<file path="src/rtl/snake_game_ctrl.sv">
// Snake game sequencer: paces moves with a step divider, checks the new head for
// wall/self/food hits after each move, and tracks score, food requests and win/over.
//
// state | meaning
// IDLE  | waiting for the first start edge
// INIT  | one-cycle datapath init, clears game bookkeeping, requests first food
// RUN   | counting divider cycles until the next move
// CHECK | evaluating the freshly moved head
// OVER  | game ended (win holds its value), waiting for a restart edge
module snake_game_ctrl #(
    parameter int SIZE_X   = 10,
    parameter int SIZE_Y   = 10,
    parameter int STEP_DIV = 4
) (
    input  logic        clk,
    input  logic        rst,
    input  logic        btn_start,
    input  logic [7:0]  head_x,
    input  logic [7:0]  head_y,
    input  logic        self_hit,
    input  logic [15:0] lengh,
    input  logic [7:0]  food_x,
    input  logic [7:0]  food_y,
    input  logic        food_ack,
    output logic        start,
    output logic        step,
    output logic        grow,
    output logic        food_req,
    output logic        game_over,
    output logic        win,
    output logic [15:0] score
);

    localparam int              DIV_W    = (STEP_DIV > 1) ? $clog2(STEP_DIV) : 1;
    localparam logic [DIV_W-1:0] DIV_LAST = DIV_W'(STEP_DIV - 1);
    localparam logic [15:0]     LIM_X    = 16'(SIZE_X);
    localparam logic [15:0]     LIM_Y    = 16'(SIZE_Y);
    localparam logic [15:0]     CELLS    = 16'(SIZE_X * SIZE_Y);

    typedef enum logic [2:0] {IDLE, INIT, RUN, CHECK, OVER} state_t;

    state_t           state, state_nxt;
    logic             btn_q;
    logic             grow_pend;
    logic [DIV_W-1:0] divider;
    logic             start_edge, div_tc, wall_hit, field_full, food_hit;
    logic             eat, win_hit;

    assign start_edge = btn_start & ~btn_q;
    assign div_tc     = (divider == DIV_LAST);
    // Coordinates are unsigned, so a move off the low edge wraps to 255 and lands here too.
    assign wall_hit   = ({8'd0, head_x} >= LIM_X) || ({8'd0, head_y} >= LIM_Y);
    assign field_full = (lengh >= CELLS);
    assign food_hit   = (head_x == food_x) && (head_y == food_y);

    always_ff @(posedge clk) begin
        if (rst) state <= IDLE;
        else     state <= state_nxt;
    end

    always_comb begin
        state_nxt = state;
        start     = 1'b0;
        step      = 1'b0;
        grow      = 1'b0;
        game_over = 1'b0;
        eat       = 1'b0;
        win_hit   = 1'b0;
        case (state)
            IDLE: if (start_edge) state_nxt = INIT;
            INIT: begin
                start     = 1'b1;
                state_nxt = RUN;
            end
            RUN: if (div_tc) begin
                step      = 1'b1;
                grow      = grow_pend;
                state_nxt = CHECK;
            end
            CHECK: begin
                state_nxt = RUN;
                if (wall_hit || self_hit) begin
                    state_nxt = OVER;
                end else if (field_full) begin
                    win_hit   = 1'b1;
                    state_nxt = OVER;
                end else if (food_hit && !food_req) begin
                    // Food coordinates are stale while a request is outstanding.
                    eat = 1'b1;
                end
            end
            OVER: begin
                game_over = 1'b1;
                if (start_edge) state_nxt = INIT;
            end
            default: state_nxt = IDLE;
        endcase
    end

    always_ff @(posedge clk) begin
        if (rst) begin
            btn_q     <= 1'b0;
            food_req  <= 1'b0;
            win       <= 1'b0;
            score     <= 16'd0;
            grow_pend <= 1'b0;
            divider   <= '0;
        end else begin
            btn_q <= btn_start;
            if (food_ack) food_req <= 1'b0;
            case (state)
                INIT: begin
                    score     <= 16'd0;
                    grow_pend <= 1'b0;
                    divider   <= '0;
                    win       <= 1'b0;
                    food_req  <= 1'b1;
                end
                RUN: begin
                    if (div_tc) begin
                        divider   <= '0;
                        grow_pend <= 1'b0;
                    end else begin
                        divider <= divider + 1'b1;
                    end
                end
                CHECK: begin
                    if (win_hit) win <= 1'b1;
                    if (eat) begin
                        score     <= score + 16'd1;
                        grow_pend <= 1'b1;
                        food_req  <= 1'b1;
                    end
                end
                default: ;
            endcase
        end
    end

endmodule

</file>
<file path="config.mk">
export PLATFORM = asap7
export DESIGN_NAME = snake_game_ctrl
export DESIGN_NICKNAME = d
export VERILOG_FILES = /design/src/rtl/snake_game_ctrl.sv
export SDC_FILE = /design/constraint.sdc
export NUM_CORES = 1
export LEC_CHECK = 0
export ABC_AREA = 1
export BUFFER_PORTS_ARGS = -buffer_cell BUFx2_ASAP7_75t_R
export CORE_ASPECT_RATIO = 0.5
export CORE_MARGIN = 1.5
export CORE_UTILIZATION = 47
export CORNER = WC
export DETAILED_ROUTE_END_ITERATION = 10
export PLACE_DENSITY = 0.87
export SLEW_MARGIN = 10
export SYNTH_ARGS = -nofsm -noshare
export SYNTH_HDL_FRONTEND = slang
export SYNTH_SLANG_ARGS = --single-unit
export TNS_END_PERCENT = 5
</file>
<file path="constraint.sdc">
# times in ps, capacitances in fF
create_clock -name clk -period 630 [get_ports clk]
set_clock_uncertainty 10 [all_clocks]
set_input_delay 94.5 -clock clk [delete_from_list [all_inputs] [get_ports clk]]
set_output_delay 94.5 -clock clk [all_outputs]
set_load 0.5 [all_outputs]
</file>
# --- After elaboration in Yosys (flattened, before gate mapping) ---
# Cells that the tools add are included.
word_totals:
  ff_bits: 25
  in_bits: 53
  output_inout_bits: 22
  elab_cells: 69
op_classes:
  n_addsub: 2
  magnitude_cmp: 3
  n_eq_ne: 11
  mux: 30
  bitwise_logic: 2
  n_reduce_logical: 14
ops:
  columns: ["cell", "n"]
  rows:
  - ["$pmux 16 s2", 1]
  - ["$mux 1", 18]
  - ["$add 16x1->16 const B", 1]
  - ["$eq 8x8->1", 2]
  - ["$ge 16x7->1 const B", 1]
  - ["$ge 8x4->1 const B", 2]
  - ["$mux 16", 1]
  - ["$mux 3", 4]
  - ["$pmux 3 s4", 1]
  - ["$eq 3x2->1 const B", 2]
  - ["$ne 2x2->1 const B", 3]
  - ["$reduce_and 2->1", 3]
  - ["$pmux 1 s2", 2]
  - ["$pmux 2 s2", 1]
  - ["$reduce_bool 2->1", 2]
  - ["$eq 3x1->1 const B", 1]
  - ["$eq 3x3->1 const B", 1]
  - ["$logic_not 3->1", 1]
  - ["$pmux 1 s3", 1]
  - ["$reduce_and 3->1", 1]
  - ["$reduce_bool 3->1", 1]
  - ["$add 2x1->2 const B", 1]
  - ["$eq 2x2->1 const B", 1]
  - ["$logic_and 1x1->1", 2]
  - ["other kinds (7)", 8]

# --- Longest topological paths before layout ---
# Gate-level depths: netlist of run 1.
logic_depth:
  depth_word: 9
  mapped_depth: 10

# --- Worst setup path before layout of run 1 ---
# Ideal clock, no wire load.
synth_path:
  path_type: "input to register"
  from: "input port food_x[5]"
  to: "register score[3]"
  setup_time_ps: 30.0
  arrival_time_ps: 396.5
  setup_slack_ps: 193.6
  stages: 9
  n_path_buf: 1
  cell_sequence: "XNOR2x2 > NAND3x1 > NOR2x1 > NAND3x1 > OAI21x1 > INVx5 > BUFx12f > OAI21x1 > AOI21x1"
synth_via:
  elab_chain_cells: 9
synth_lines:
  columns: ["element", "line_no", "source"]
  rows:
  - ["from (decl)", "22", "input logic [7:0] food_x,"]
  - ["$eq 8x8->1", "54", "assign food_hit = (head_x == food_x) && (head_y == food_y);"]
  - ["$logic_and 1x1->1", "54", null]
  - ["$logic_and 1x1->1", "87", "end else if (food_hit && !food_req) begin"]
  - ["$mux 1", "87", null]
  - ["$mux 1", "84", "end else if (field_full) begin"]
  - ["$mux 1", "82", "if (wall_hit || self_hit) begin"]
  - ["$mux 1", "69", "case (state)"]
  - ["$ne 2x2->1 (no source line)", null, null]
  - ["$reduce_and 2->1 (no source line)", null, null]
  - ["to (signal assigned)", "130", "score <= score + 16'd1;"]
  - ["to (decl)", "31", "output logic [15:0] score"]
# No other way between the ends.
# A chain may end at the register's enable or synchronous reset.

# --- Worst setup path after layout of run 1 ---
layout_path:
  from: "register state[2]"
  to: "register score[3]"
layout_via:
  elab_chain_cells: 4
layout_lines:
  columns: ["element", "line_no", "source"]
  rows:
  - ["from (decl)", "42", "state_t state, state_nxt;"]
  - ["from (signal assigned)", "58", "else state <= state_nxt;"]
  - ["$eq 3x2->1", "69, 111", null]
  - ["$mux 1", "69", null]
  - ["$ne 2x2->1 (no source line)", null, null]
  - ["$reduce_and 2->1 (no source line)", null, null]
# Parallel ways exist; a longest one is shown, timed or not.

==> results of run 1 <==
## critical path, stage by stage (launching register included)
cell and delay, ps:
DFFHQNx1 113, NAND2x2 44, NOR2x1 34, NAND3x1 62, OAI21x1 81, INVx5 55, OAI21x1 26, AOI21x1 23
## worst max-delay path by stage
stage / startpoint / to
after CTS: state[2] / score[2]
after floorplan: food_x[5] / score[3]
after global placement: head_y[5] / score[4]
final: state[2] / score[3]
after global routing: state[2] / score[2]
after detailed placement: head_y[5] / score[4]
## placed cells by master (no fill, tap or decap)
master / synthesis / final
BUFx2: 1 / 73
NAND2x1: 38 / 38
NOR2x1: 36 / 36
INVx1: 34 / 34
DFFHQNx1: 25 / 25
AOI21x1: 17 / 17
AND2x2: 12 / 12
NAND3x1: 11 / 11
OAI21x1: 11 / 11
AO21x1: 9 / 9
INVx2: 8 / 8
AND3x1: 7 / 7
NOR3x1: 6 / 6
OA21x2: 6 / 6
XNOR2x2: 5 / 5
XNOR2x1: 5 / 5
XOR2x1: 4 / 4
AOI22x1: 3 / 3
BUFx4: 0 / 3
NAND2x2: 2 / 2
XOR2x2: 2 / 2
OAI22x1: 2 / 2
AOI221x1: 2 / 2
OA22x2: 2 / 2
OR4x2: 2 / 2
OR3x1: 2 / 2
INVx5: 1 / 1
NAND3x2: 1 / 1
AND4x1: 1 / 1
NOR2x2: 1 / 1
AND2x4: 1 / 1
## stage by stage
stage	total power, mW	utilization [%]	hold WS, ps	cell area (um^2)
final	0.105	60.4	35.0	37.2
after global routing	0.108	60.4	33.2	37.2
after CTS	0.105	60.4	34.1	37.2
after detailed placement	0.0874	59.8	70.9	36.8
after global placement	0.0865	59.8	68.8	36.8
after floorplan	0.0789	-	65.9	30.7
## power by group
part           switching (mW)  internal [mW]  total [mW]
clock network          0.0109        0.00797      0.0188
logic                  0.0253         0.0171      0.0428
registers             0.00248         0.0403      0.0429
total                  0.0386         0.0654       0.105
## registers in the layout, summed over array words and instances, names as in the netlist
name       cells
state          3
food_req       1
win            1
btn_q          1
score         16
divider        2
grow_pend      1
## final cells by class
type,instances,area (um^2),area share [%]
inverters,43,2.06,5.53
repair buffers,72,5.25,14.1
flip-flops and latches,25,7.29,19.6
well taps,40,1.17,3.14
multi-input cells,188,21.0,56.6
clock buffers,4,0.379,1.02
## layer usage
metal  GRT usage [%]  share of wire [%]  up-vias
M1                 -                  -      960
M3              13.2                 46      121
M2              12.1                 37     1188
M5              2.45                6.2        0
M4              3.53                 11       44
M7                 0                  0        -
M6                 0                  0        0
## kinds of logic (layout without fill, tap and decap cells)
logic type,count (synthesis),in the layout,share of synthesized area (%)
flops,25,25,23.7
buf+inv,45,119,7.78
compound gates,52,52,19.8
simple gates,120,120,39.9
xor+xnor,16,16,8.78
==> flow_summary.yaml, run 1 <==
run_status:
  status: "finished, final reports clean"
layout:
  syn_to_final_growth_pct: 21.0
  drive_gt1_share_pct: 35.8
  diodes: 0
  fin_nets: 386
  final_cells: 372
  fillers: 317
detailed_routing:
  wl_m2_um: 230
  drt-initial-drc-count: 50
  num_vias: 2313
  wl_per_cell_um: 1.69
  drt_first_pass_iters: 2
  wl_m3_um: 292
  wl_m4_um: 68
  antenna_left: 0
  finalWirelength_um: 630
  drc: 0
  via_per_inst: 6.22
yosys:
  ys_ff_latch: 25
  synthTopCellsByCount: "38 x NAND2x1, 36 x NOR2x1, 34 x INVx1"
  post-synth-top-count-cell: "NAND2x1"
  synth.net_count: 311
  async_flop_share_pct: 0
  yosys.area.top_type: "DFFHQNx1"
  synth_ff_type: "DFFHQNx1"
  ys_top_cells_by_area: "DFFHQNx1 24%, NAND2x1 11%, NOR2x1 10%"
  netlist_area_um2: 30.7
  synth_seq_area_share_pct: 23.7
  synth_cells: 258
  avgSynthCellArea_um2: 0.119
  synth_top_area_share_pct: 23.7
  ys_types: 31
  yosysWarnings: 1
timing:
  fin_crit_sh_pct: 74.7
  fmax_mhz: 2120
  slew_headroom_pct: 42.7
  setup_ws_ps: 159
  setup_viol: 0
  worstMarginPinSlew_ps: 183
  finalHoldViolations: 0
  rsz0062_at_grt: "false"
  drv_slew: 0
  min_period_ps: 471
  fin_tns_setup_ps: 0
floorplan:
  dieHeight_um: 8.72
  coreArea_um2: 61.5
  die_w_um: 14.4
  boundaryPins: 75
  rows: 20
  start_util_pct: 49.9
  design.die.area_um2: 126
clock_tree:
  cts-buffers-inserted: 3
  cts.sinks: 25
  ctsHtreeMaxLevel: 1
  cts_resized: 0
  clockBufferDepth: 2
  cts_setup_buffers: 0
  root_buffer: "BUFx4"
  cts.clk_slew.worst_paths_ps: 40
  cts_hold_buffers: 0
  cts_tree: "done"
  clk_latency_ps: 78
critical_path:
  endpoint_kind: "flop"
  cp-start-kind: "flop"
  rr_worst_depth: 7
  critPathMaxFanout: 12
  r2r_setup_slack_ps: 159
  rr_endpoint: "score[3]"
  criticalPathCategory: "reg -> reg"
  cp.arrival_ps: 518
  crit_required_ps: 677
  rr_startpoint: "state[2]"
global_route:
  grt_use_total_pct: 6.39
  grt_pass1_wl_um: 1070
  grt_pass1_vias: 2424
  grt_max_degree: 14
  grt-ovfl-total: 0
place:
  gp_congestion: 0.515
  pre_cts_ws_ps: 116
  placed_cells: 368
  dpl.hpwl_um: 568
  port_buffers: 72
worst_hold_path:
  hold_class: "in -> reg"
  holdPathStages: 2
  min_from: "btn_start"
  hold_end: "btn_q"
pwr:
  p_per_area_nw_per_um2: 2810
  max-vdd-ir-drop_uv: 1050
  p_leak_nw: 423
flow_run:
  maxCapViolations: 0
(Power assumes the default switching activity.)
==> run 2, diff against run 1 <==
--- a/config.mk
+++ b/config.mk
@@ -5,14 +5,14 @@
 export SDC_FILE = /design/constraint.sdc
 export NUM_CORES = 1
 export LEC_CHECK = 0
-export ABC_AREA = 1
+export ABC_AREA = 0
 export BUFFER_PORTS_ARGS = -buffer_cell BUFx2_ASAP7_75t_R
 export CORE_ASPECT_RATIO = 0.5
 export CORE_MARGIN = 1.5
 export CORE_UTILIZATION = 47
 export CORNER = WC
 export DETAILED_ROUTE_END_ITERATION = 10
-export PLACE_DENSITY = 0.87
+export PLACE_DENSITY = 0.89
 export SLEW_MARGIN = 10
 export SYNTH_ARGS = -nofsm -noshare
 export SYNTH_HDL_FRONTEND = slang
==> constraint.sdc (replaced) <==
# times in ps, capacitances in fF
create_clock -name clk -period 475 [get_ports clk]
set_clock_uncertainty 10 [all_clocks]
set_input_delay 71.25 -clock clk [delete_from_list [all_inputs] [get_ports clk]]
set_output_delay 71.25 -clock clk [all_outputs]
set_load 0.5 [all_outputs]
==> run 2 against run 1 <==
The flow now finishes with violations (setup timing). Clock power grew 99%. Combinational power shrank 35%. Wire length shrank 4.9%. Register-to-register slack lost 160 ps. Hold slack lost 28 ps. Global-route usage grew 0.26 points. Fmax shrank 1.6%. Sequential share of layout area grew 2.5 points. Via count shrank 6.6%. Area after synthesis shrank 19%. Largest cell class unchanged.
==> flow_summary.yaml, run 2 <==
run_status:
  status: "finished, violations left"
  failed_checks: "setup timing"
global_route:
  grt_max_degree: 16
  m3_usage_pct: 13.9
  grt-ovfl-total: 0
  grt.busiest_layer: "M3"
  grt_use_total_pct: 6.65
  use_m4_pct: 2.60
  grt_pass1_vias: 2172
  grt_pass1_wl_um: 964
  use_m2_pct: 12.3
clock_tree:
  cts_resized: 0
  cts_hold_buffers: 0
  cts_tree: "done"
  root_buffer: "BUFx2"
  cts-buffers-inserted: 3
  clk_latency_ps: 79
  cts.sinks: 25
  cts.clk_slew.worst_paths_ps: 75
  clockBufferDepth: 2
  cts_setup_buffers: 0
  ctsHtreeMaxLevel: 1
pwr:
  p_per_area_nw_per_um2: 3570
  p_leak_nw: 433
  max-vdd-ir-drop_uv: 1910
layout:
  syn_to_final_growth_pct: 32.9
  reg_top3: "score x16, state x3, divider x2"
  largest_reg_flops: 16
  final_util_pct: 66.2
  diodes: 0
  fin_nets: 349
  final_common_cell: "BUFx2"
  drive_gt1_share_pct: 51.2
  regMostFlops: "score"
  final_cells: 331
  final_cell_mix: "101 x BUFx2, 29 x INVx1, 25 x DFFHQNx1"
critical_path:
  critPathMaxFanout: 2
  rr_endpoint: "score[15]"
  rr_worst_depth: 6
  cp-start-kind: "flop"
  rr_startpoint: "score[4]"
  crit_required_ps: 533
  endpoint_kind: "flop"
  cp.arrival_ps: 537
  r2r_setup_slack_ps: -4
  criticalPathCategory: "reg -> reg"
yosys:
  synth_top_area_share_pct: 29.3
  ys_ff_latch: 25
  avgSynthCellArea_um2: 0.122
  synth_seq_area_share_pct: 29.3
  synth_xor_area_share_pct: 9.10
  ys_types: 32
  post-synth-top-count-cell: "INVx1"
  async_flop_share_pct: 0
  netlist_area_um2: 24.8
  synth_compound_gate_area_share_pct: 22.8
  yosys.area_share.adder_pct: 0
  synth_cells: 203
  ys_top_cells_by_area: "DFFHQNx1 29%, OR3x1 6.3%, XOR2x2 5.8%"
  synth-simple-area-share_pct: 30.0
  synth_comb_area_leader: "simple AND/OR/NAND/NOR gates"
  synth.net_count: 256
  yosysWarnings: 1
  synthTopCellsByCount: "29 x INVx1, 25 x DFFHQNx1, 18 x OR3x1"
  yosys.area.top_type: "DFFHQNx1"
  synth_ff_type: "DFFHQNx1"
timing:
  worstMarginPinSlew_ps: 110
  fin_tns_setup_ps: -3.55
  slew_headroom_pct: 65.7
  setup_ws_ps: -3.55
  finalHoldViolations: 0
  min_period_ps: 479
  fin_crit_sh_pct: 101
  whs_ps: 6.85
  drv_slew: 0
  fmax_mhz: 2090
  setup_viol: 1
  rsz0062_at_grt: "true"
floorplan:
  dieHeight_um: 8.14
  rows: 18
  coreArea_um2: 49.9
  die_w_um: 13.3
  start_util_pct: 49.8
  boundaryPins: 75
  design.die.area_um2: 108
detailed_routing:
  drc: 0
  wl_m4_um: 51
  wl_per_cell_um: 1.81
  num_vias: 2160
  wl_m3_um: 283
  drt_first_pass_iters: 4
  via_per_inst: 6.53
  finalWirelength_um: 599
  drt-initial-drc-count: 34
  wl_m2_um: 208
  antenna_left: 0
place:
  gp_congestion: 0.527
  placed_cells: 326
  dpl.hpwl_um: 510
  port_buffers: 72
worst_hold_path:
  hold_class: "in -> reg"
  min_from: "btn_start"
  holdPathStages: 2
  hold_end: "btn_q"
flow_run:
  maxCapViolations: 0
==> run 2: report_power, final <==
| group | internal (mW) | leakage (nW) | switching [mW] |
|---|---|---|---|
| registers | 0.0513 | 63.8 | 0.00117 |
| logic | 0.0150 | 357 | 0.0126 |
| clock network | 0.0217 | 12.7 | 0.0158 |
==> run 2: critical path, cell delays in order, from the launching register on <==
cell and delay [ps]:
DFFHQNx1 96, OR5x2 92, OR4x2 73, OR4x1 61
OR5x1 81, XNOR2x1 23, AND2x4 30
==> run 2: cells by family (layout without fill, tap and decap cells) <==
logic type             Yosys count  in the layout
buffers and inverters           41            133
AO/OA/AOI/OAI                   46             46
AND/OR/NAND/NOR                 77             77
flip-flops                      25             25
XOR/XNOR                        14             14
==> run 2: cell type report <==
cell class,instances,area (um^2)
Clock buffer,4,0.656
Fill cell,236,16.8
Inverter,29,1.27
Multi-Input combinational cell,137,15.4
Sequential cell,25,7.29
Tap cell,36,1.05
Timing Repair Buffer,100,7.38
==> run 2: through the flow <==
step | setup WS, ps | instance area [um^2] | total power [mW]
after floorplan | -37.4 | 24.8 | 0.0724
after global placement | -35.6 | 32.3 | 0.0820
after detailed placement | -40.3 | 32.3 | 0.0826
after CTS | -5.19 | 33.0 | 0.118
after global routing | -14.4 | 33.0 | 0.121
final | -3.55 | 33.0 | 0.118
==> run 2: how the worst max path moves through the flow <==
stage | start | to | slack, ps | cells after the start
2_1_floorplan | score[0] | score[15] | -37 | 6
3_3_place_gp | head_y[4] | score[12] | -36 | 8
3_5_place_dp | head_y[4] | score[12] | -40 | 8
4_1_cts | score[4] | score[15] | -5 | 6
5_1_grt | score[4] | score[15] | -14 | 6
6_report | score[4] | score[15] | -4 | 6
==> run 2: layer usage <==
layer  part of all wire (%)  vias to the layer above
M7                        0                        -
M6                        0                        0
M5                      9.2                        0
M4                      8.5                       53
M3                       47                      141
M2                       35                     1083
M1                        -                      883
==> run 3, diff against run 2 <==
--- a/config.mk
+++ b/config.mk
@@ -9,10 +9,11 @@
 export BUFFER_PORTS_ARGS = -buffer_cell BUFx2_ASAP7_75t_R
 export CORE_ASPECT_RATIO = 0.5
 export CORE_MARGIN = 1.5
-export CORE_UTILIZATION = 47
+export CORE_UTILIZATION = 50
 export CORNER = WC
 export DETAILED_ROUTE_END_ITERATION = 10
-export PLACE_DENSITY = 0.89
+export PLACE_DENSITY = 0.93
+export SETUP_SLACK_MARGIN = 40.0
 export SLEW_MARGIN = 10
 export SYNTH_ARGS = -nofsm -noshare
 export SYNTH_HDL_FRONTEND = slang
==> run 3 against run 2 <==
The flow still finishes with violations (setup timing). Hold slack got worse by 2.2 ps. Die area shrank 4.2%. Sequential power barely moved. Via count grew 3.9%. Largest power group unchanged.
==> flow_summary.yaml, run 3 (synthesis results as in run 2) <==
run_status:
  status: "finished, violations left"
  failed_checks: "setup timing"
timing:
  worstMarginPinSlew_ps: 111
  finalHoldViolations: 0
  setup_viol: 1
  slew_headroom_pct: 65.2
  min_period_ps: 476
  rsz0062_at_grt: "true"
  drv_slew: 0
  fmax_mhz: 2100
  fin_crit_sh_pct: 100
  setup_ws_ps: -0.525
critical_path:
  crit_slowest_cell: "DFFHQNx1"
  cp-start-kind: "flop"
  critPathMaxFanout: 2
  cp.arrival_ps: 533
  endpoint_kind: "flop"
  path_cells: "OR5x2 -> OR4x2 -> OR4x1 -> OR5x1 -> XNOR2x1 -> AND2x4"
  criticalPathCategory: "reg -> reg"
  critPathMaxStageDelay_ps: 95
  crit_required_ps: 533
layout:
  design_area_um2: 33.8
  final_cell_mix: "96 x BUFx2, 27 x INVx1, 25 x DFFHQNx1"
  regMostFlops: "score"
  drive_gt1_share_pct: 53.4
  reg_top3: "score x16, state x3, divider x2"
  largest_reg_flops: 16
  diodes: 0
  final_common_cell: "BUFx2"
  fillers: 210
  fin_nets: 352
  syn_to_final_growth_pct: 35.9
place:
  placed_cell_area_um2: 32.5
  gp_congestion: 0.541
  dpl.hpwl_um: 502
  port_buffers: 72
global_route:
  grt-ovfl-total: 0
  grt_max_degree: 16
  grt_pass1_wl_um: 984
  grt_pass1_vias: 2185
  grt_use_total_pct: 7.12
clock_tree:
  ctsHtreeMaxLevel: 1
  clk_latency_ps: 79
  root_buffer: "BUFx2"
  cts.clk_slew.worst_paths_ps: 74
  cts-buffers-inserted: 3
  cts_hold_buffers: 0
  cts_tree: "done"
  cts.sinks: 25
  clockBufferDepth: 2
pwr:
  p_per_area_nw_per_um2: 3600
  max-vdd-ir-drop_uv: 1470
  power_uw: 122
  p_leak_nw: 456
detailed_routing:
  wl_per_cell_um: 1.84
  drc: 0
  drt-initial-drc-count: 31
  drt_first_pass_iters: 2
  finalWirelength_um: 614
  via_per_inst: 6.72
  antenna_left: 0
  num_vias: 2244
flow_run:
  maxCapViolations: 0
floorplan:
  design.die.area_um2: 104
  rows: 18
  die_w_um: 13.0
  coreArea_um2: 48.3
  boundaryPins: 75
  start_util_pct: 51.4
  dieHeight_um: 7.98
worst_hold_path:
  hold_class: "in -> reg"
-- run 3: changes by cell type in the layout (fill, tap and decap cells not counted), sizes merged --
cell / change
BUF: +3
-- run 3: layer usage --
metal  share of wire, %  GRT usage (%)  vias up  routed length (um)
M7                    0              0        -                   0
M6                    0              0        0                   0
M5                  8.1           3.82        0                  50
M4                   12           3.41       49                  73
M3                   47           14.4      172                 289
M2                   33           13.3     1135                 200
M1                    -              -      888                   -
-- run 3: layout make-up --
cell class | count | area [um^2] | area share (%)
clock buffer | 4 | 0.656 | 1.94
inverter | 29 | 1.30 | 3.84
multi-input combinational | 137 | 15.6 | 46.3
sequential | 25 | 7.29 | 21.6
tap | 36 | 1.05 | 3.11
timing repair buffer | 103 | 7.83 | 23.2
-- run 3: power breakdown --
group          internal (mW)  total (mW)  leakage (nW)  switching, mW
Clock                 0.0217      0.0380          12.7         0.0163
Combinational         0.0171      0.0310           379         0.0135
Sequential            0.0514      0.0526          63.8        0.00120
-- run 3: path summary, 6_finish.rpt --
path	startpoint	to	slack, ps	depth (start not counted)
setup / recovery	score[4]	score[15]	-0.5	6
hold reg to reg	win	win	67	1
hold / removal	btn_start	btn_q	5	2
setup reg to reg	score[4]	score[15]	-0.5	6
-- run 3: timing repair --
action | 4_1_cts | 5_1_grt
pin swaps | 4 | 18
gates cloned | 0 | 0
setup endpoints to repair | 12 | 19
resized for setup | 2 | 13
setup buffers | 0 | 2
-- run 3: worst max-delay path: cells and delay by family (launching register included) --
| kind | cells | cell delay, ps |
|---|---|---|
| simple gates | 5 | 333 |
| flops | 1 | 95 |
| xor+xnor | 1 | 26 |
-- run 3: metrics by stage --
step           worst slack (ps)  setup TNS [ps]  utilization (%)  hold slack (ps)  cells
2_1_floorplan             -37.4           -95.2                -             66.0    203
3_3_place_gp              -23.7            -292             67.4             68.5    328
3_5_place_dp              -28.8            -364             67.4             70.1    328
4_1_cts                    3.70               0             68.8             3.65    332
5_1_grt                   -6.87           -11.6             69.9          -0.0192    334
6_report                 -0.525          -0.525             69.9             4.61    334
